Note: the PDK is modified. The flow below ran on ASAP7 with modified .lib files, in which the cells' delays, pin capacitances and power were randomly rescaled. The results are therefore not those of the original ASAP7. The other PDK files (.lef, .gds, wire RC) are unchanged.

<file path="config.mk">
export PLATFORM = asap7
export DESIGN_NAME = fifo_sync_ctrl
export DESIGN_NICKNAME = d
export VERILOG_FILES = /design/src/rtl/fifo_sync_ctrl.sv
export SDC_FILE = /design/constraint.sdc
export NUM_CORES = 1
export LEC_CHECK = 0
export ABC_AREA = 1
export BC_NLDM_LIB_FILES = /design/modified/asap7sc7p5t_AO_RVT_FF_nldm_211120.lib /design/modified/asap7sc7p5t_INVBUF_RVT_FF_nldm_220122.lib /design/modified/asap7sc7p5t_OA_RVT_FF_nldm_211120.lib /design/modified/asap7sc7p5t_SIMPLE_RVT_FF_nldm_211120.lib /design/modified/asap7sc7p5t_SEQ_RVT_FF_nldm_220123.lib
export BUFFER_PORTS_ARGS = -buffer_cell BUFx2_ASAP7_75t_R
export CORE_UTILIZATION = 25
export CORNER = BC
export CTS_BUF_LIST = BUFx4_ASAP7_75t_R BUFx8_ASAP7_75t_R BUFx16f_ASAP7_75t_R
export DETAILED_ROUTE_END_ITERATION = 16
export GPL_ROUTABILITY_DRIVEN = 0
export SLEW_MARGIN = 40
export SYNTH_ARGS = -nofsm -noshare
export SYNTH_HDL_FRONTEND = slang
export SYNTH_SLANG_ARGS = --single-unit
</file>
<file path="constraint.sdc">
# times in ps, capacitances in fF
create_clock -name clk -period 270 [get_ports clk]
set_clock_uncertainty 10 [all_clocks]
set_input_delay 40.5 -clock clk [delete_from_list [all_inputs] [get_ports clk]]
set_output_delay 40.5 -clock clk [all_outputs]
set_load 2 [all_outputs]
</file>
<file path="src/rtl/fifo_sync_ctrl.sv">
// Single-clock pointer/flag controller for the dual-port fifo_mem RAM.
// Produces qualified RAM enables/addresses, occupancy flags, read-valid timing and sticky errors.
module fifo_sync_ctrl #(
    parameter int unsigned ADDR_SIZE       = 4,
    parameter int unsigned ALMOST_FULL_TH  = 14,
    parameter int unsigned ALMOST_EMPTY_TH = 2
) (
    input  logic                 clk,
    input  logic                 rst_n,
    input  logic                 wr_req,
    input  logic                 rd_req,
    input  logic                 err_clr,
    output logic                 wr_en,
    output logic                 rd_en,
    output logic [ADDR_SIZE-1:0] wr_addr,
    output logic [ADDR_SIZE-1:0] rd_addr,
    output logic                 fifo_full,
    output logic                 fifo_empty,
    output logic                 almost_full,
    output logic                 almost_empty,
    output logic [ADDR_SIZE:0]   fifo_cnt,
    output logic                 rd_valid,
    output logic                 overflow,
    output logic                 underflow
);

    localparam int unsigned PTR_W = ADDR_SIZE + 1;
    localparam int unsigned DEPTH = 1 << ADDR_SIZE;

    logic [PTR_W-1:0] wr_ptr_q, wr_ptr_d;
    logic [PTR_W-1:0] rd_ptr_q, rd_ptr_d;
    logic [PTR_W-1:0] cnt_q, cnt_d;
    logic             full_q, full_d;
    logic             empty_q, empty_d;
    logic             afull_q, afull_d;
    logic             aempty_q, aempty_d;
    logic             rd_valid_q, rd_valid_d;
    logic             overflow_q, overflow_d;
    logic             underflow_q, underflow_d;

    // Accept decisions come from the registered flags of the current cycle.
    assign wr_en = wr_req & ~full_q;
    assign rd_en = rd_req & ~empty_q;

    always_comb begin
        wr_ptr_d    = wr_ptr_q;
        rd_ptr_d    = rd_ptr_q;
        cnt_d       = cnt_q;
        full_d      = full_q;
        empty_d     = empty_q;
        afull_d     = afull_q;
        aempty_d    = aempty_q;
        rd_valid_d  = 1'b0;
        overflow_d  = overflow_q;
        underflow_d = underflow_q;

        if (wr_en) begin
            wr_ptr_d = wr_ptr_q + PTR_W'(1);
        end
        if (rd_en) begin
            rd_ptr_d = rd_ptr_q + PTR_W'(1);
        end

        cnt_d    = cnt_q + PTR_W'(wr_en) - PTR_W'(rd_en);
        full_d   = (cnt_d == PTR_W'(DEPTH));
        empty_d  = (cnt_d == '0);
        afull_d  = (cnt_d >= PTR_W'(ALMOST_FULL_TH));
        aempty_d = (cnt_d <= PTR_W'(ALMOST_EMPTY_TH));

        rd_valid_d = rd_en;

        // A same-cycle set condition beats err_clr.
        overflow_d  = (wr_req & full_q)  | (overflow_q  & ~err_clr);
        underflow_d = (rd_req & empty_q) | (underflow_q & ~err_clr);
    end

    always_ff @(posedge clk or negedge rst_n) begin
        if (!rst_n) begin
            wr_ptr_q    <= '0;
            rd_ptr_q    <= '0;
            cnt_q       <= '0;
            full_q      <= 1'b0;
            empty_q     <= 1'b1;
            afull_q     <= 1'b0;
            aempty_q    <= 1'b1;
            rd_valid_q  <= 1'b0;
            overflow_q  <= 1'b0;
            underflow_q <= 1'b0;
        end else begin
            wr_ptr_q    <= wr_ptr_d;
            rd_ptr_q    <= rd_ptr_d;
            cnt_q       <= cnt_d;
            full_q      <= full_d;
            empty_q     <= empty_d;
            afull_q     <= afull_d;
            aempty_q    <= aempty_d;
            rd_valid_q  <= rd_valid_d;
            overflow_q  <= overflow_d;
            underflow_q <= underflow_d;
        end
    end

    assign wr_addr      = wr_ptr_q[ADDR_SIZE-1:0];
    assign rd_addr      = rd_ptr_q[ADDR_SIZE-1:0];
    assign fifo_full    = full_q;
    assign fifo_empty   = empty_q;
    assign almost_full  = afull_q;
    assign almost_empty = aempty_q;
    assign fifo_cnt     = cnt_q;
    assign rd_valid     = rd_valid_q;
    assign overflow     = overflow_q;
    assign underflow    = underflow_q;

endmodule

</file>
<file path="asap7_excerpts/config.mk">
# Excerpt of asap7/config.mk
# A value set with ?= is a default, which the design's own settings replace.
export DONT_USE_CELLS          = *x1p*_ASAP7* *xp*_ASAP7*
export DONT_USE_CELLS          += SDF* ICG*
export PLACE_DENSITY ?= 0.60
export MIN_ROUTING_LAYER       ?= M2
export MIN_CLK_ROUTING_LAYER   ?= M4
export MAX_ROUTING_LAYER       ?= M7
</file>
<file path="asap7_excerpts/tech.lef">
# Excerpt of asap7/lef/asap7_tech_1x_201209.lef
LAYER M2
  TYPE ROUTING ;
  DIRECTION HORIZONTAL ;
  WIDTH 0.018 ;
  PITCH 0.045 0.036 ;
END M2
LAYER M3
  TYPE ROUTING ;
  DIRECTION VERTICAL ;
  PITCH 0.036 ;
  WIDTH 0.018 ;
END M3
LAYER M4
  TYPE ROUTING ;
  DIRECTION HORIZONTAL ;
  PITCH 0.048 ;
  WIDTH 0.024 ;
END M4
LAYER M5
  TYPE ROUTING ;
  DIRECTION VERTICAL ;
  PITCH 0.048 ;
  WIDTH 0.024 ;
END M5
LAYER M6
  TYPE ROUTING ;
  DIRECTION HORIZONTAL ;
  PITCH 0.064 ;
  WIDTH 0.032 ;
END M6
LAYER M7
  TYPE ROUTING ;
  DIRECTION VERTICAL ;
  PITCH 0.064 ;
  WIDTH 0.032 ;
  TYPE ROUTING ;
  DIRECTION VERTICAL ;
END M7
# Excerpt of asap7/lef/asap7sc7p5t_28_R_1x_220121a.lef
SITE asap7sc7p5t
  CLASS CORE ;
  SIZE 0.054 BY 0.270 ;
END asap7sc7p5t
</file>
<file path="asap7_excerpts/setRC.tcl">
# Excerpt of asap7/setRC.tcl
# Resistance in kohm and capacitance in fF, per um of wire. Final timing uses extracted values instead.
set_layer_rc -layer M2 -resistance 4.62311E-02 -capacitance 1.84542E-01
set_layer_rc -layer M3 -resistance 3.63251E-02 -capacitance 1.53955E-01
set_layer_rc -layer M4 -resistance 2.03083E-02 -capacitance 1.89434E-01
set_layer_rc -layer M5 -resistance 1.93005E-02 -capacitance 1.71593E-01
set_layer_rc -layer M6 -resistance 1.18619E-02 -capacitance 1.76146E-01
set_layer_rc -layer M7 -resistance 1.25311E-02 -capacitance 1.47030E-01
set_wire_rc -signal -resistance 3.23151E-02 -capacitance 1.73323E-01
set_wire_rc -clock -resistance 5.13971E-02 -capacitance 1.44549E-01
</file>
<file path="asap7_excerpts/modified/cells.lib">
/* modified .lib (not the original values) */
/* An excerpt, not the whole library; the values are the modified ones that the flow read. Cells:
   for some kinds of gate, the type with the most total area after synthesis of the first run. Some
   cells of the worst setup path after layout of the first run are included. Delay tables are given
   for some arcs of that path, cut to the rows and columns near its slews and loads. Where several
   tables fit an arc's edges, the slowest sets its delay; tables that set no delay on this path are
   left out. Further tables are examples, with their first few index points only. Units and nominal
   conditions, the same in each file, are given once. Everything else is left out. */
/* /design/modified/asap7sc7p5t_AO_RVT_FF_nldm_211120.lib (modified) */
library (asap7sc7p5t_AO_RVT_FF_nldm_211120) {
  delay_model : table_lookup;
  capacitive_load_unit (1,ff);
  leakage_power_unit : "1pW";
  time_unit : "1ps";
  voltage_unit : "1V";
  input_threshold_pct_fall : 50;
  input_threshold_pct_rise : 50;
  nom_voltage : 0.77;
  output_threshold_pct_fall : 50;
  output_threshold_pct_rise : 50;
  slew_lower_threshold_pct_fall : 10;
  slew_lower_threshold_pct_rise : 10;
  slew_upper_threshold_pct_fall : 90;
  slew_upper_threshold_pct_rise : 90;
  lu_table_template (delay_template_7x7_x1) {
    variable_1 : input_net_transition;
    variable_2 : total_output_net_capacitance;
  }
  cell (AOI21x1_ASAP7_75t_R) {
    area : 0.11664;
    leakage_power () {
      value : 88.8719;
    }
    pin (Y) {
      direction : output;
      function : "(!A1 * !B) + (!A2 * !B)";
      max_capacitance : 23.04;
      timing () {
        related_pin : "A2";
        timing_sense : negative_unate;
        timing_type : combinational;
        cell_fall (delay_template_7x7_x1) {
          index_1 ("5, 10, 20");
          index_2 ("0.72, 1.44, 2.88");
          values ( \
            "5.31806, 6.63328, 9.19882", \
            "6.09763, 7.49104, 10.0785", \
            "7.26616, 8.84127, 11.711" \
          );
        }
      }
    }
    pin (A1) {
      direction : input;
      capacitance : 1.2026;
    }
    pin (A2) {
      direction : input;
      capacitance : 1.05708;
    }
    pin (B) {
      direction : input;
      capacitance : 1.20437;
    }
  }
}
/* /design/modified/asap7sc7p5t_INVBUF_RVT_FF_nldm_220122.lib (modified) */
library (asap7sc7p5t_INVBUF_RVT_FF_nldm_211120) {
  lu_table_template (delay_template_7x7_x1) {
    variable_1 : input_net_transition;
    variable_2 : total_output_net_capacitance;
  }
  cell (BUFx6f_ASAP7_75t_R) {
    area : 0.1458;
    leakage_power () {
      value : 448.8;
    }
    pin (Y) {
      direction : output;
      function : "A";
      max_capacitance : 184.32;
      timing () {
        related_pin : "A";
        timing_sense : positive_unate;
        timing_type : combinational;
        cell_rise (delay_template_7x7_x1) {
          index_1 ("5, 10, 20");
          index_2 ("2.88, 5.76");
          values ( \
            "12.4094, 14.2949", \
            "14.1583, 16.0343", \
            "16.9723, 18.8701" \
          );
        }
      }
    }
    pin (A) {
      direction : input;
      capacitance : 1.38649;
    }
  }
  cell (INVx1_ASAP7_75t_R) {
    area : 0.04374;
    leakage_power () {
      value : 51.8598;
    }
    pin (Y) {
      direction : output;
      function : "!A";
      max_capacitance : 46.08;
      timing () {
        related_pin : "A";
        timing_sense : negative_unate;
        timing_type : combinational;
        cell_rise (delay_template_7x7_x1) {
          index_1 ("10, 20, 40, 80");
          index_2 ("1.44, 2.88, 5.76");
          values ( \
            "6.05296, 8.68586, 13.9296", \
            "7.97267, 11.0913, 16.3378", \
            "10.6165, 14.7941, 21.1199", \
            "14.3452, 19.9141, 28.4303" \
          );
        }
      }
    }
    pin (A) {
      direction : input;
      capacitance : 0.847808;
    }
  }
}
/* /design/modified/asap7sc7p5t_OA_RVT_FF_nldm_211120.lib (modified) */
library (asap7sc7p5t_OA_RVT_FF_nldm_211120) {
  lu_table_template (delay_template_7x7_x1) {
    variable_1 : input_net_transition;
    variable_2 : total_output_net_capacitance;
  }
  cell (OA21x2_ASAP7_75t_R) {
    area : 0.10206;
    pin (Y) {
      direction : output;
      function : "(A1 * B) + (A2 * B)";
      max_capacitance : 92.16;
      timing () {
        related_pin : "A2";
        timing_sense : positive_unate;
        timing_type : combinational;
        cell_rise (delay_template_7x7_x1) {
          index_1 ("5, 10, 20");
          index_2 ("1.44, 2.88");
          values ( \
            "11.1064, 12.9602", \
            "12.1126, 13.9661", \
            "14.1027, 15.9514" \
          );
        }
      }
    }
    pin (A1) {
      direction : input;
      capacitance : 0.884251;
    }
    pin (A2) {
      direction : input;
      capacitance : 0.927341;
    }
    pin (B) {
      direction : input;
      capacitance : 0.909939;
    }
  }
  cell (OAI21x1_ASAP7_75t_R) {
    area : 0.11664;
    leakage_power () {
      value : 138.278;
    }
    pin (Y) {
      direction : output;
      function : "(!A1 * !A2) + (!B)";
      max_capacitance : 46.08;
    }
    pin (A1) {
      direction : input;
      capacitance : 1.77207;
    }
    pin (A2) {
      direction : input;
      capacitance : 1.54286;
    }
    pin (B) {
      direction : input;
      capacitance : 1.97181;
    }
  }
}
/* /design/modified/asap7sc7p5t_SIMPLE_RVT_FF_nldm_211120.lib (modified) */
library (asap7sc7p5t_SIMPLE_RVT_FF_nldm_250407) {
  lu_table_template (delay_template_7x7) {
    variable_1 : input_net_transition;
    variable_2 : total_output_net_capacitance;
  }
  power_lut_template (power_template_7x7) {
    variable_1 : input_transition_time;
    variable_2 : total_output_net_capacitance;
  }
  cell (AND2x2_ASAP7_75t_R) {
    area : 0.08748;
    cell_leakage_power : 126.118;
    leakage_power () {
      value : 126.118;
    }
    pin (Y) {
      direction : output;
      function : "(A * B)";
      max_capacitance : 92.16;
      timing () {
        related_pin : "A";
        timing_sense : positive_unate;
        timing_type : combinational;
        cell_rise (delay_template_7x7) {
          index_1 ("5, 10, 20");
          index_2 ("1.44, 2.88");
          values ( \
            "15.3928, 18.0285", \
            "16.4202, 19.0534", \
            "18.2538, 20.901" \
          );
        }
      }
    }
    pin (A) {
      direction : input;
      capacitance : 0.797393;
    }
    pin (B) {
      direction : input;
      capacitance : 0.813586;
    }
  }
  cell (FAx1_ASAP7_75t_R) {
    area : 0.20412;
    cell_leakage_power : 175.97;
    leakage_power () {
      value : 175.97;
    }
    pin (CON) {
      direction : output;
      function : "(!A * !B) + (!A * !CI) + (!B * !CI)";
      max_capacitance : 46.08;
      timing () {
        related_pin : "CI";
        timing_sense : negative_unate;
        timing_type : combinational;
        when : "(A * !B)";
        cell_fall (delay_template_7x7) {
          index_1 ("5, 10");
          index_2 ("5.76, 11.52, 23.04");
          values ( \
            "20.3107, 35.2879, 65.2026", \
            "21.2872, 36.2757, 66.2016" \
          );
        }
      }
    }
    pin (SN) {
      direction : output;
      function : "(A * B * !CI) + (A * !B * CI) + (!A * B * CI) + (!A * !B * !CI)";
      max_capacitance : 46.08;
    }
    pin (A) {
      direction : input;
      capacitance : 2.5541;
    }
    pin (B) {
      direction : input;
      capacitance : 2.80247;
    }
    pin (CI) {
      direction : input;
      capacitance : 2.06411;
    }
  }
  cell (NAND2x1_ASAP7_75t_R) {
    area : 0.08748;
    cell_leakage_power : 110.264;
    leakage_power () {
      value : 110.264;
    }
    pin (Y) {
      direction : output;
      function : "(!A) + (!B)";
      max_capacitance : 46.08;
      timing () {
        related_pin : "B";
        timing_sense : negative_unate;
        timing_type : combinational;
        cell_fall (delay_template_7x7) {
          index_1 ("10, 20, 40");
          index_2 ("1.44, 2.88");
          values ( \
            "8.44919, 11.6197", \
            "10.4566, 14.515", \
            "12.8918, 18.26" \
          );
        }
      }
    }
    pin (A) {
      direction : input;
      capacitance : 1.25162;
    }
    pin (B) {
      direction : input;
      capacitance : 1.25344;
    }
  }
  cell (NOR2x1_ASAP7_75t_R) {
    area : 0.08748;
    cell_leakage_power : 56.4237;
    leakage_power () {
      value : 56.4237;
    }
    pin (Y) {
      direction : output;
      function : "(!A * !B)";
      max_capacitance : 46.08;
      timing () {
        related_pin : "A";
        timing_sense : negative_unate;
        timing_type : combinational;
        cell_fall (delay_template_7x7) {
          index_1 ("20, 40, 80");
          index_2 ("0.72, 1.44");
          values ( \
            "9.04554, 10.9644", \
            "11.6437, 14.1689", \
            "15.172, 18.416" \
          );
        }
      }
      internal_power () {
        related_pin : "B";
        rise_power (power_template_7x7) {
          index_1 ("5, 10, 20");
          index_2 ("0.72, 1.44, 2.88");
          values ( \
            "0.751782, 0.769156, 0.783129", \
            "0.732466, 0.746874, 0.765861", \
            "0.729053, 0.736363, 0.748472" \
          );
        }
      }
    }
    pin (A) {
      direction : input;
      capacitance : 1.41627;
    }
    pin (B) {
      direction : input;
      capacitance : 1.43545;
    }
  }
  cell (OR2x2_ASAP7_75t_R) {
    area : 0.08748;
    cell_leakage_power : 103.595;
    leakage_power () {
      value : 103.595;
    }
    pin (Y) {
      direction : output;
      function : "(A) + (B)";
      max_capacitance : 92.16;
      timing () {
        related_pin : "A";
        timing_sense : positive_unate;
        timing_type : combinational;
        cell_fall (delay_template_7x7) {
          index_1 ("5, 10, 20");
          index_2 ("2.88, 5.76");
          values ( \
            "13.7357, 16.6843", \
            "14.5881, 17.5406", \
            "16.1979, 19.1472" \
          );
        }
      }
    }
    pin (A) {
      direction : input;
      capacitance : 0.843955;
    }
    pin (B) {
      direction : input;
      capacitance : 0.840902;
    }
  }
  cell (TIEHIx1_ASAP7_75t_R) {
    area : 0.04374;
    cell_leakage_power : 1.02917;
    leakage_power () {
      value : 1.02917;
    }
    pin (H) {
      direction : output;
      function : "1";
    }
  }
  cell (XOR2x2_ASAP7_75t_R) {
    area : 0.16038;
    cell_leakage_power : 167.183;
    leakage_power () {
      value : 167.183;
    }
    pin (Y) {
      direction : output;
      function : "(A * !B) + (!A * B)";
      max_capacitance : 92.16;
      timing () {
        related_pin : "A";
        timing_sense : non_unate;
        timing_type : combinational;
        cell_rise (delay_template_7x7) {
          index_1 ("5, 10, 20");
          index_2 ("1.44, 2.88");
          values ( \
            "25.818, 28.7075", \
            "27.458, 30.3521", \
            "30.3102, 33.2067" \
          );
        }
      }
      internal_power () {
        related_pin : "B";
        rise_power (power_template_7x7) {
          index_1 ("5, 10, 20");
          index_2 ("1.44, 2.88, 5.76");
          values ( \
            "1.5096, 1.52537, 1.55138", \
            "1.49531, 1.51426, 1.53485", \
            "1.48721, 1.50499, 1.52805" \
          );
        }
      }
    }
    pin (A) {
      direction : input;
      capacitance : 1.05558;
    }
    pin (B) {
      direction : input;
      capacitance : 1.14664;
    }
  }
}
/* /design/modified/asap7sc7p5t_SEQ_RVT_FF_nldm_220123.lib (modified) */
library (asap7sc7p5t_SEQ_RVT_FF_nldm_220123) {
  lu_table_template (delay_template_7x7) {
    variable_1 : input_net_transition;
    variable_2 : total_output_net_capacitance;
  }
  power_lut_template (passive_power_template_7x1) {
    variable_1 : input_transition_time;
  }
  cell (DFFASRHQNx1_ASAP7_75t_R) {
    area : 0.37908;
    leakage_power () {
      value : 266.939;
    }
    pin (QN) {
      direction : output;
      function : "IQN";
      max_capacitance : 46.08;
      timing () {
        related_pin : "CLK";
        timing_sense : non_unate;
        timing_type : rising_edge;
        cell_fall (delay_template_7x7) {
          index_1 ("10, 20, 40");
          index_2 ("5.76, 11.52");
          values ( \
            "58.5041, 74.1947", \
            "61.3373, 77.0251", \
            "65.5242, 81.2216" \
          );
        }
      }
    }
    pin (CLK) {
      direction : input;
      capacitance : 0.513215;
      internal_power () {
        when : "(!D * !RESETN * !SETN * !QN)";
        rise_power (passive_power_template_7x1) {
          index_1 ("5, 10");
          values ( \
            "0.558615, 0.550532" \
          );
        }
      }
    }
    pin (D) {
      direction : input;
      capacitance : 0.635898;
    }
    pin (RESETN) {
      direction : input;
      capacitance : 0.818967;
    }
    pin (SETN) {
      direction : input;
      capacitance : 1.18775;
    }
    ff (IQN,IQNN) {
      clear : "!SETN";
      clocked_on : "CLK";
      next_state : "!D";
      preset : "!RESETN";
    }
  }
}
</file>
Results with the modified .lib:
# Yosys cells after proc, flatten, opt, wreduce, memory -nomap -nowiden
# Index checks and enable logic that the tools add are counted.
# Widths: inputs -> output; s select.
# op_classes
n_reduce_logical	1
addsub	4
eq_ne	1
bitwise_logic	11
shifts	0
order_cmp	2
n_mux	0
n_mul	0
div_mod_pow	0
# op_table
cell	n
$add 5x1->5 const B	2
$and 1x1->1	6
$add 5x1->5	1
$eq 5x5->1 const B	1
$ge 5x4->1 const B	1
$le 5x2->1 const B	1
$logic_not 5->1	1
$sub 5x1->5	1
$not 1->1	3
$or 1x1->1	2
# totals
in_bits	5
output_inout_bits	22
n_memories	0
ff_bits	22
latch_bits	0
word_cells	29
romBits	0
ramBits	0

# Longest topological paths before layout
# Gate-level depths: netlist of the first run.
# logic_depth
ltp_word	5
ltp_mapped	12
ltp_nobuf	12

# Worst setup path before layout of the first run
# OpenSTA, ideal clock, no wires.
# synth_timing
path_kind	reg-to-reg
start	register cnt_q[0], in the netlist fifo_cnt[0]
end	register empty_q, in the netlist fifo_empty
setup_time_ps	15.0
stages_incl_launch_ff	13
arrival_ps	205.5
n_path_buf	0
t_required_ps	245.0
synth_period_minus_slack_ps	230.4
setup_slack_ps	39.6
cell_sequence	DFFASRHQNx1 > INVx1 > OA21x2 > OA21x2 > FAx1 > INVx1 > NOR2x1 > NAND2x1 > AOI21x1 > OR2x2 > INVx1 > NAND2x1 > NOR2x1
# synth_via
elab_chain_cells	3
# synth_lines
element	line_no	text
from (decl)	32	logic [PTR_W-1:0] cnt_q, cnt_d;
from (signal assigned)	92	cnt_q <= cnt_d;
$add 5x1->5	64	cnt_d = cnt_q + PTR_W'(wr_en) - PTR_W'(rd_en);
$sub 5x1->5	64	
named net cnt_d[4]	32	
$logic_not 5->1	66	empty_d = (cnt_d == '0);
named net empty_d	34	logic empty_q, empty_d;
to (signal assigned)	94	empty_q <= empty_d;
to (decl)	34	
# The timed path passes the listed nets, and every way through them passes these cells.
# A chain may end at the register's enable or synchronous reset.

# Worst setup path in the final report of the first run
# Ends and elaborated chain as after synthesis.

# Cells and area after synthesis of the first run, for the excerpt's cell types
# synth_cell_usage
lib_cell	n	area_um2
DFFASRHQNx1	20	7.582
XOR2x2	9	1.443
NOR2x1	14	1.225
INVx1	25	1.094
NAND2x1	10	0.875
OAI21x1	7	0.816
OA21x2	5	0.510
AOI21x1	4	0.467
BUFx6f	2	0.292
FAx1	1	0.204
AND2x2	2	0.175
OR2x2	2	0.175
TIEHIx1	1	0.044
other types (9)	15	1.779
all cells	117	16.680

# Cell delays on the worst setup path of the routed design of the first run
# Loads are pin plus wire capacitance. Wire resistance can move a delay away from a plain table lookup.
# layout_path_start
path_kind	reg-to-reg
launch_clock_arrival_ps	43.6
# layout_path_arcs
lib_cell	pins	edge_in_out	input_wire_delay_ps	input_transition_ps	fanout	load_fF	arc_delay_ps
DFFASRHQNx1	CLK -> QN	rise -> fall	0.0	19.4	4	5.83	61.2
INVx1	A -> Y	fall -> rise	0.2	42.2	3	3.29	15.9
OA21x2	B -> Y	rise -> rise	0.1	20.4	3	4.10	16.9
OA21x2	A2 -> Y	rise -> rise	0.4	12.6	1	2.09	13.4
FAx1	CI -> CON	rise -> fall	0.1	8.0	4	5.85	20.9
INVx1	A -> Y	fall -> rise	0.5	41.4	2	3.50	16.2
NOR2x1	A -> Y	rise -> fall	0.2	21.2	1	1.32	10.8
NAND2x1	B -> Y	fall -> rise	0.1	11.6	1	1.30	10.4
AOI21x1	A2 -> Y	rise -> fall	0.1	15.6	1	0.88	7.1
OR2x2	A -> Y	fall -> fall	0.1	9.7	4	4.12	15.6
INVx1	A -> Y	fall -> rise	0.4	11.2	2	3.38	9.8
NAND2x1	B -> Y	rise -> fall	0.1	15.9	1	1.47	9.7
NOR2x1	A -> Y	fall -> rise	0.1	12.4	1	0.68	7.0
# layout_capture
arrival_ps	261.2
t_required_ps	290.4
setup_slack_ps	29.2

Results with the modified .lib:
==> results by group, run 1 <==
Die
  • Initial core utilization: 0.263
  • Core footprint: around 63 um2
  • I/O pins: 27
  • Die Height: just over 10 um
  • Die width: around 10 um
  • Row cnt: 29
  • Die footprint: a little over 100 um2

Final layout
  • Fin util: 0.338
  • Commonest non-fill, non-tap cell in the layout: BUFx2
  • Reg area: around 7.6 um2
  • Area Overhead vs Synth: 28.6%
  • Nets@finish: between 150 and 200
  • Layout cell share with drive strength beyond 1: 0.343
  • Ant diodes: 0
  • Fill count: 319
  • Area of the multi-input gates: between 7 and 8 um2
  • Most frequent cells in the layout: BUFx2 (27), INVx1 (25), DFFASRHQNx1 (20), TIEHIx1 (20), NOR2x1 (14)

Timing
  • WHS: slightly above 0.8 ps
  • Period minus WS final: around 240 ps
  • Setup TNS: 0 ps
  • Setup Viol. Count Final: 0
  • Final Hold Viols: 0
  • Slew margin rel.: 0.758
  • Tcrit/Tclk final: 0.892
  • Worst-margin pin slew: between 70 and 80 ps
  • Fmax: between 4 and 5 GHz
  • RSZ-0062 raised after global routing: false
  • Max-slew violations: 0

Yosys
  • Sequential area share after synthesis: 0.455
  • Area leader, netlist: DFFASRHQNx1
  • Xor/xnor share of the synthesized area: 0.0970
  • Top cell type's share of synthesized area: 0.455
  • Simple-gate share of the synthesized area: 0.212
  • Mapped cell area: approximately 17 um2
  • Gate Count Post-Synth: 117
  • Adder-cell area share of the yosys netlist: 0.0122
  • Post-synthesis register bit count: 20
  • Main combinational cell family by area after synthesis: simple AND/OR/NAND/NOR gates
  • Synth top area cells: DFFASRHQNx1 (45%), XOR2x2 (8.7%), NOR2x1 (7.3%)
  • Yosys warning total: 1
  • Cell variety after synth: 22
  • Compound-Gate Fraction of Synth Area: 0.128
  • Mean Syn Cell Area: about 0.14 um2

Worst setup path
  • CP Data Arrival Time: 261 ps
  • Nature of the critical path startpoint: flip-flop
  • CP max FO: 4
  • Reg2Reg Launch Point: fifo_cnt[0]
  • R2R cell count: 12
  • R2R setup slack: slightly below 30 ps
  • CP endpoint kind: flip-flop
  • CP Class: reg2reg
  • R2R Path End: fifo_empty
  • CP required: between 200 and 300 ps

Route
  • Final ANT Viol Nets: 0
  • DRT Wirelength: ~270 um
  • M4 routed WL: around 16 um
  • Wl on M2: 103 um
  • WL/cell: between 1 and 1.5 um
  • Iter 0 DRT Violations: 12
  • DR pass1 iterations: 2
  • Drc violations: 0
  • Via density: between 4 and 5
  • M3 wire len: 125 um
  • Vias: 1035

Power and ir drop
  • Peak supply drop: 7.04 mV
  • Total power: approximately 1.1 mW
  • Leak pwr: around 14 nW
  • P per Cell Area: about 50000 nW/um2

GRT
  • Largest net degree at the start of global routing: 21
  • Gr ovfl total: 0
  • First-pass GRT wire length: approximately 460 um
  • GRT Total Usage: 0.0359
  • Vias in the first global route: 1042

Flow run
  • Max_cap viols: 0

Clock network
  • Clk root buf: BUFx4
  • CTS Buffer Depth: 2
  • TritonCTS clock tree: built
  • Clk pin slew, worst setup/hold paths: around 19 ps
  • CTS Sinks: 20
  • Setup bufs post-CTS: 0
  • H-tree Lvls: 1
  • Inserted Clock Buffers: 3
  • Worst skew pair latency: ~44 ps

Worst hold path
  • HP Start: err_clr
  • Min-Delay Endpoint: underflow
  • Worst hold path class: in2reg
  • Worst hold stages: 3

Placement
  • DPL Wire Length: between 200 and 250 um
  • Port Buffers: 26

Outcome
  • Status: completed
synthesized netlist by cell type:
cell type / instances
AOI21x1: 4
OR2x2: 2
NOR2x1: 14
NOR2x2: 3
AND3x1: 1
XOR2x2: 9
NAND2x2: 1
INVx1: 25
FAx1: 1
OA21x2: 5
INVx2: 3
OAI21x1: 7
AND2x2: 2
AO22x1: 2
TIEHIx1: 1
NOR3x1: 2
AO21x1: 1
NAND2x1: 10
XOR2x1: 1
BUFx6f: 2
DFFASRHQNx1: 20
OR3x1: 1
registers in the layout, indices dropped and copies added, names as in the netlist:
name          flops
fifo_cnt          5
rd_ptr_q          4
wr_ptr_q          4
almost_empty      1
almost_full       1
fifo_empty        1
fifo_full         1
overflow          1
rd_valid          1
underflow         1
power by group:
group / leakage, nW / total [mW] / internal (mW) / switching [mW]
clock network: 0.655 / 0.0819 / 0.0467 / 0.0352
logic: 9.82 / 0.626 / 0.281 / 0.345
registers: 3.19 / 0.354 / 0.305 / 0.0498
per-stage QoR:
stage                     cells  setup slack (ps)  instance area [um2]
after floorplan             136              39.6                 17.5
after global placement      219              29.9                 20.9
after detailed placement    219              28.8                 20.9
after CTS                   224              30.0                 21.4
after global routing        224              22.0                 21.4
final                       224              29.2                 21.4
routing by layer:
metal / vias to the layer above / share of wire / track usage
M1: 418 / - / -
M2: 556 / 0.39 / 0.0756
M3: 40 / 0.47 / 0.0681
M4: 21 / 0.060 / 0.00886
M5: 0 / 0.079 / 0.0243
M6: 0 / 0 / 0
M7: - / 0 / 0
worst max path at each step:
stage | start | to | slack, ps | cells after the start
detailed placement | rd_req | fifo_empty | 29 | 12
finish | fifo_cnt[0] | fifo_empty | 29 | 12
global route | fifo_empty | fifo_empty | 22 | 11
CTS | fifo_cnt[0] | fifo_empty | 30 | 12
floorplan | fifo_cnt[0] | fifo_empty | 40 | 12
global placement | rd_req | fifo_empty | 30 | 12
layout make-up:
cell class	count	share of cell area
sequential	20	0.354
clock buffer	4	0.0224
timing repair buffer	28	0.0959
multi-input combinational	66	0.349
tie	20	0.0408
tap	58	0.0789
inverter	28	0.0591
critical path: stages (launching register included):
cell and delay (ps):
DFFASRHQNx1 61, INVx1 16, OA21x2 17, OA21x2 13, FAx1 21, INVx1 16
NOR2x1 11, NAND2x1 10, AOI21x1 7, OR2x2 16, INVx1 10, NAND2x1 10
NOR2x1 7
cell families (layout without fill, tap and decap cells):
group           Yosys count  after routing
buf+inv                  30             60
other cells               1             20
simple gates             36             36
xor+xnor                 10             10
fa+ha+maj                 1              1
compound gates           19             19
flops                    20             20
timing repair:
item	CTS	global route
hold buffers	1	0
endpoints found under the hold margin	18	0
resized for setup	0	0
No activity file was read; power rests on OpenSTA's default activity.
==> inputs of run 2 (changes only) <==
--- a/config.mk
+++ b/config.mk
@@ -8,6 +8,7 @@
 export ABC_AREA = 1
 export BC_NLDM_LIB_FILES = /design/modified/asap7sc7p5t_AO_RVT_FF_nldm_211120.lib /design/modified/asap7sc7p5t_INVBUF_RVT_FF_nldm_220122.lib /design/modified/asap7sc7p5t_OA_RVT_FF_nldm_211120.lib /design/modified/asap7sc7p5t_SIMPLE_RVT_FF_nldm_211120.lib /design/modified/asap7sc7p5t_SEQ_RVT_FF_nldm_220123.lib
 export BUFFER_PORTS_ARGS = -buffer_cell BUFx2_ASAP7_75t_R
+export CORE_MARGIN = 1.5
 export CORE_UTILIZATION = 25
 export CORNER = BC
 export CTS_BUF_LIST = BUFx4_ASAP7_75t_R BUFx8_ASAP7_75t_R BUFx16f_ASAP7_75t_R
Results with the modified .lib:
==> run 2 against run 1 <==
Compared with the run above:
- combinational power about the same
- sequential cell count stayed put
- power shrank 0.91%
- utilization fell by 0.16 points
- clock-buffer cell count down 1
- critical path type unchanged
- largest cell class unchanged
- highest routed layer unchanged
==> results by group, run 2 (synthesis gave the netlist of run 1 again) <==
Worst setup path
  • CP Class: reg2reg
  • Worst-path cell chain: INVx1 > OA21x2 > OA21x2 > FAx1 > INVx1 > NOR2x1 > NAND2x1 > AOI21x1 > OR2x2 > INVx1 > NAND2x1 > NOR2x1
  • Nature of the critical path startpoint: flip-flop
  • Slowest CP cell: DFFASRHQNx1
  • CP max FO: 4 (unchanged)
  • CP Data Arrival Time: 261 ps (about the same)
  • Crit-path most repeated cell: INVx1
  • Delay of the slowest critical-path stage: 61 ps (about the same)
  • CP endpoint kind: flip-flop
  • CP required: 292 ps (+2 ps)

Clock network
  • H-tree Lvls: 1 (unchanged)
  • Clk root buf: BUFx4
  • Setup bufs post-CTS: 0 (unchanged)
  • CTS Buffer Depth: 2 (unchanged)
  • TritonCTS clock tree: built
  • Clk pin slew, worst setup/hold paths: 21 ps (about the same)
  • Inserted Clock Buffers: 3 (unchanged)
  • Post-CTS sizing: 0 (unchanged)
  • Worst skew pair latency: 44 ps (about the same)
  • CTS Sinks: 20 (unchanged)

Timing
  • Slew margin rel.: 0.748 (-0.0106)
  • RSZ-0062 raised after global routing: false
  • Fmax: 4.18 GHz (+0.75%)
  • Final worst setup slack: 31.0 ps (+1.79 ps)
  • Setup TNS: 0 ps (unchanged)
  • Max-slew violations: 0 (unchanged)
  • Final Hold Viols: 0 (unchanged)
  • Tcrit/Tclk final: 0.885 (-0.00663)
  • Period minus WS final: 239 ps (-1.79 ps)
  • Setup Viol. Count Final: 0 (unchanged)
  • WHS: 0.582 ps (-0.248 ps)
  • Worst-margin pin slew: 80.7 ps (+3.40 ps)

Placement
  • Worst slack, placed: 29.2 ps (+0.456 ps)
  • DPL Wire Length: 241 um (+6.6%)
  • Port Buffers: 26 (unchanged)

Route
  • DR pass1 iterations: 3 (+1)
  • Drc violations: 0 (unchanged)
  • Via density: 4.68 (+1.2%)
  • WL/cell: 1.26 um (+5.4%)
  • Vias: 1057 (+2.1%)
  • M3 wire len: 136 um (+8.8%)
  • Top layer in use: M5
  • Wl on M2: 111 um (+7.8%)
  • DRT Wirelength: 284 um (+6.4%)
  • M4 routed WL: 16 um (unchanged)
  • Iter 0 DRT Violations: 20 (+8)
  • Final ANT Viol Nets: 0 (unchanged)

GRT
  • First-pass GRT wire length: 489 um (+5.6%)
  • GRT Total Usage: 0.0307 (-0.00522)
  • Largest net degree at the start of global routing: 21 (unchanged)
  • Gr ovfl total: 0 (unchanged)
  • Vias in the first global route: 1031 (-1.1%)

Flow run
  • Max_cap viols: 0 (unchanged)

Die
  • Die Height: 11.2 um (+9.8%)
  • Core footprint: 63.8 um2 (+0.67%)
  • Initial core utilization: 0.261 (-0.00174)
  • Die width: 11.2 um (+9.8%)
  • Row cnt: 29 (unchanged)
  • Die footprint: 125 um2 (+21%)
  • I/O pins: 27 (unchanged)

Final layout
  • Layout cell share with drive strength beyond 1: 0.351 (+0.00782)
  • Ant diodes: 0 (unchanged)
  • Flip-flop count of the largest register after layout: 5 (unchanged)
  • Nets@finish: 175 (+1.2%)
  • Most frequent cells in the layout: BUFx2 (29), INVx1 (25), DFFASRHQNx1 (20), TIEHIx1 (20), NOR2x1 (14)
  • Commonest non-fill, non-tap cell in the layout: BUFx2
  • Area Overhead vs Synth: 28.8%

Power and ir drop
  • P per Cell Area: 49000 nW/um2 (-1.1%)
  • Peak supply drop: 7.62 mV (+8.3%)
  • Leak pwr: 13.7 nW (about the same)

Worst hold path
  • Worst hold path class: in2reg

Outcome
  • Status: completed
## run 2: worst max-delay path: cells and delay by family, from the launching register on
kind,cells,cell delay (ps)
and+or+nand+nor,5,53
buffers and inverters,3,42
AOI/OAI and AO/OA,3,37
DFF,1,61
adders and majority gates,1,21
## run 2: where the power goes
group          internal [mW]  switching [mW]  total, mW  leakage, nW
Sequential             0.304          0.0499      0.354         3.19
Clock                 0.0315          0.0395     0.0711        0.470
Combinational          0.283           0.344      0.628         10.0
Total                  0.619           0.434       1.05         13.7
## run 2: final timing paths
| kind | end | slack, ps | cells after the start | startpoint |
|---|---|---|---|---|
| min in group asynchronous | almost_full | 7 | 2 | rst_n |
| setup / recovery | fifo_empty | 31 | 12 | fifo_cnt[0] |
| hold reg to reg | overflow | 33 | 2 | overflow |
| hold / removal | overflow | 0.6 | 2 | wr_req |
| max in group asynchronous | almost_empty | 200 | 2 | rst_n |
| setup reg to reg | fifo_empty | 31 | 12 | fifo_cnt[0] |
## run 2: what timing repair did
action | 4_1_cts | 5_1_grt
endpoints found under the hold margin | 20 | 0
hold buffers | 3 | 0
endpoints found under the setup margin | 0 | 0
## run 2: per-layer routing
layer,vias to the layer above,track usage
M1,422,-
M2,568,0.0662
M3,45,0.0586
M4,22,0.0113
M5,0,0.0140
M6,0,0
M7,-,0
## run 2: area by class of cell
type,count,area (um2)
sequential,20,7.58
tie,20,0.875
timing repair buffer,30,2.20
fill,340,42.4
tap,58,1.69
clock inverter,1,0.0729
multi-input combinational,66,7.49
clock buffer,3,0.306
inverter,28,1.27
## run 2: metrics by stage
stage | instance area [um2] | total power, mW | std cells | util
CTS | 21.5 | 1.06 | 226 | 0.337
floorplan | 17.5 | 0.904 | 136 | -
finish | 21.5 | 1.05 | 226 | 0.337
global route | 21.5 | 1.09 | 226 | 0.337
global placement | 20.9 | 0.992 | 219 | 0.327
detailed placement | 20.9 | 0.993 | 219 | 0.327
==> inputs of run 3 (changes only) <==
--- a/config.mk
+++ b/config.mk
@@ -11,9 +11,9 @@
 export CORE_MARGIN = 1.5
 export CORE_UTILIZATION = 25
 export CORNER = BC
-export CTS_BUF_LIST = BUFx4_ASAP7_75t_R BUFx8_ASAP7_75t_R BUFx16f_ASAP7_75t_R
 export DETAILED_ROUTE_END_ITERATION = 16
 export GPL_ROUTABILITY_DRIVEN = 0
+export PLACE_DENSITY = 0.51
 export SLEW_MARGIN = 40
 export SYNTH_ARGS = -nofsm -noshare
 export SYNTH_HDL_FRONTEND = slang
Results with the modified .lib:
==> run 3 against run 2 <==
Compared with the run above:
- non-clock buffer count decreased by 2
- combinational power decreased by 0.6%
- utilization decreased by 0.21 points
- critical path type unchanged
- worst setup slack got worse by 1.9 ps
- sequential cell count unchanged
- maximum frequency decreased by 0.79%
- via count decreased by 3.7%
- wire length increased by 2.8%
- final area decreased by 0.61%
- sequential power about the same
==> results by group, run 3 (synthesis gave the netlist of run 1 again) <==
Power and ir drop
  • Leak pwr: 13.5 nW (-1.2%)
  • P per Cell Area: 49100 nW/um2 (+0.28%)
  • Peak supply drop: 6.65 mV (-13%)
  • Total power: 1.05 mW (-0.33%)

Timing
  • Setup TNS: 0 ps (unchanged)
  • Period minus WS final: 241 ps (+1.91 ps)
  • Setup Viol. Count Final: 0 (unchanged)
  • Slew margin rel.: 0.762 (+0.0138)
  • Fmax: 4.15 GHz (-0.79%)
  • Max-slew violations: 0 (unchanged)
  • Worst-margin pin slew: 76.3 ps (-4.41 ps)
  • Final Hold Viols: 0 (unchanged)
  • RSZ-0062 raised after global routing: false
  • Tcrit/Tclk final: 0.892 (+0.00706)

Clock network
  • TritonCTS clock tree: built
  • Clk pin slew, worst setup/hold paths: 29 ps (+9 ps)
  • Post-CTS sizing: 0 (unchanged)
  • CTS Sinks: 20 (unchanged)
  • CTS Buffer Depth: 2 (unchanged)
  • Setup bufs post-CTS: 0 (unchanged)
  • Worst skew pair latency: 39 ps (-5 ps)
  • Post-CTS Hold Buffers: 1 (-2)
  • Inserted Clock Buffers: 3 (unchanged)
  • Clk root buf: BUFx2
  • H-tree Lvls: 1 (unchanged)

Die
  • Core footprint: 63.8 um2 (unchanged)
  • Row cnt: 29 (unchanged)
  • I/O pins: 27 (unchanged)
  • Die width: 11.2 um (unchanged)
  • Initial core utilization: 0.261 (unchanged)
  • Die footprint: 125 um2 (unchanged)
  • Die Height: 11.2 um (unchanged)

Outcome
  • Status: completed

Route
  • Vias: 1018 (-3.7%)
  • Via density: 4.54 (-2.8%)
  • DRT Wirelength: 292 um (+2.8%)
  • Iter 0 DRT Violations: 9 (-55%)
  • DR pass1 iterations: 2 (-1)
  • WL/cell: 1.30 um (+3.7%)
  • Drc violations: 0 (unchanged)
  • Final ANT Viol Nets: 0 (unchanged)

Final layout
  • Ant diodes: 0 (unchanged)
  • Layout cell share with drive strength beyond 1: 0.343 (-0.00782)
  • Commonest non-fill, non-tap cell in the layout: BUFx2
  • Area Overhead vs Synth: 28.1%
  • Flip-flop count of the largest register after layout: 5 (unchanged)
  • Nets@finish: 173 (-1.1%)
  • Most frequent cells in the layout: BUFx2 (30), INVx1 (25), DFFASRHQNx1 (20), TIEHIx1 (20), NOR2x1 (14)

Placement
  • DPL Wire Length: 247 um (+2.6%)
  • Port Buffers: 26 (unchanged)

Flow run
  • Max_cap viols: 0 (unchanged)

Worst hold path
  • Worst hold path class: in2reg

Worst setup path
  • Nature of the critical path startpoint: flip-flop
  • CP Class: reg2reg
  • CP max FO: 4 (unchanged)
  • CP endpoint kind: flip-flop
  • CP required: 289 ps (-3 ps)
  • CP Data Arrival Time: 260 ps (about the same)
  • R2R setup slack: 29 ps (-2 ps)

GRT
  • Largest net degree at the start of global routing: 21 (unchanged)
  • First-pass GRT wire length: 469 um (-4.1%)
  • GRT Total Usage: 0.0301 (-0.000630)
  • Gr ovfl total: 0 (unchanged)
  • Vias in the first global route: 979 (-5.0%)
==> run 3: cell types whose count changed in the layout (fill, tap and decap cells not counted), sizes merged <==
cell / before / now
INV: 29 / 28
BUF: 33 / 32
==> run 3: layer usage <==
metal  GRT usage  wire length, um
M3        0.0556              132
M7             0                0
M5       0.00933               13
M4        0.0139               19
M2        0.0681              127
M6             0                0
==> run 3: where the power goes <==
group | switching (mW) | internal (mW) | total, mW
logic | 0.343 | 0.281 | 0.624
clock network | 0.0363 | 0.0343 | 0.0707
registers | 0.0503 | 0.304 | 0.354
==> run 3: final timing paths <==
check / endpoint / from / depth (start not counted)
max reg2reg: fifo_empty / fifo_empty / 11
max: fifo_empty / fifo_empty / 11
max in group asynchronous: fifo_empty / rst_n / 2
min reg2reg: overflow / overflow / 2
min: overflow / err_clr / 3
min in group asynchronous: wr_ptr_q[2] / rst_n / 2
==> run 3: final cells by class <==
type	count	area, um2
clock buffers	4	0.394
fillers	336	42.5
inverters	28	1.27
multi-input cells	66	7.49
flip-flops and latches	20	7.58
well taps	58	1.69
tie cells	20	0.875
repair buffers	28	2.06
==> run 3: stage by stage <==
stage                util  setup slack, ps  instance area, um2  std cells  hold WS (ps)
floorplan               -             39.6                17.5        136          4.45
global placement    0.327             29.8                20.9        219          32.6
detailed placement  0.327             28.6                20.9        219          32.9
CTS                 0.335             28.6                21.4        224          3.95
global route        0.335             20.1                21.4        224          2.38
finish              0.335             29.1                21.4        224          4.67
==> run 3: worst max-delay path, cell delays in order (launching register included) <==
cell and delay [ps]:
DFFASRHQNx1 55, NAND2x1 30, NOR2x1 16, OA21x2 15, FAx1 26, NOR2x1 15
NAND2x1 12, AOI21x1 8, OR2x2 16, INVx1 10, NAND2x1 10, NOR2x1 7
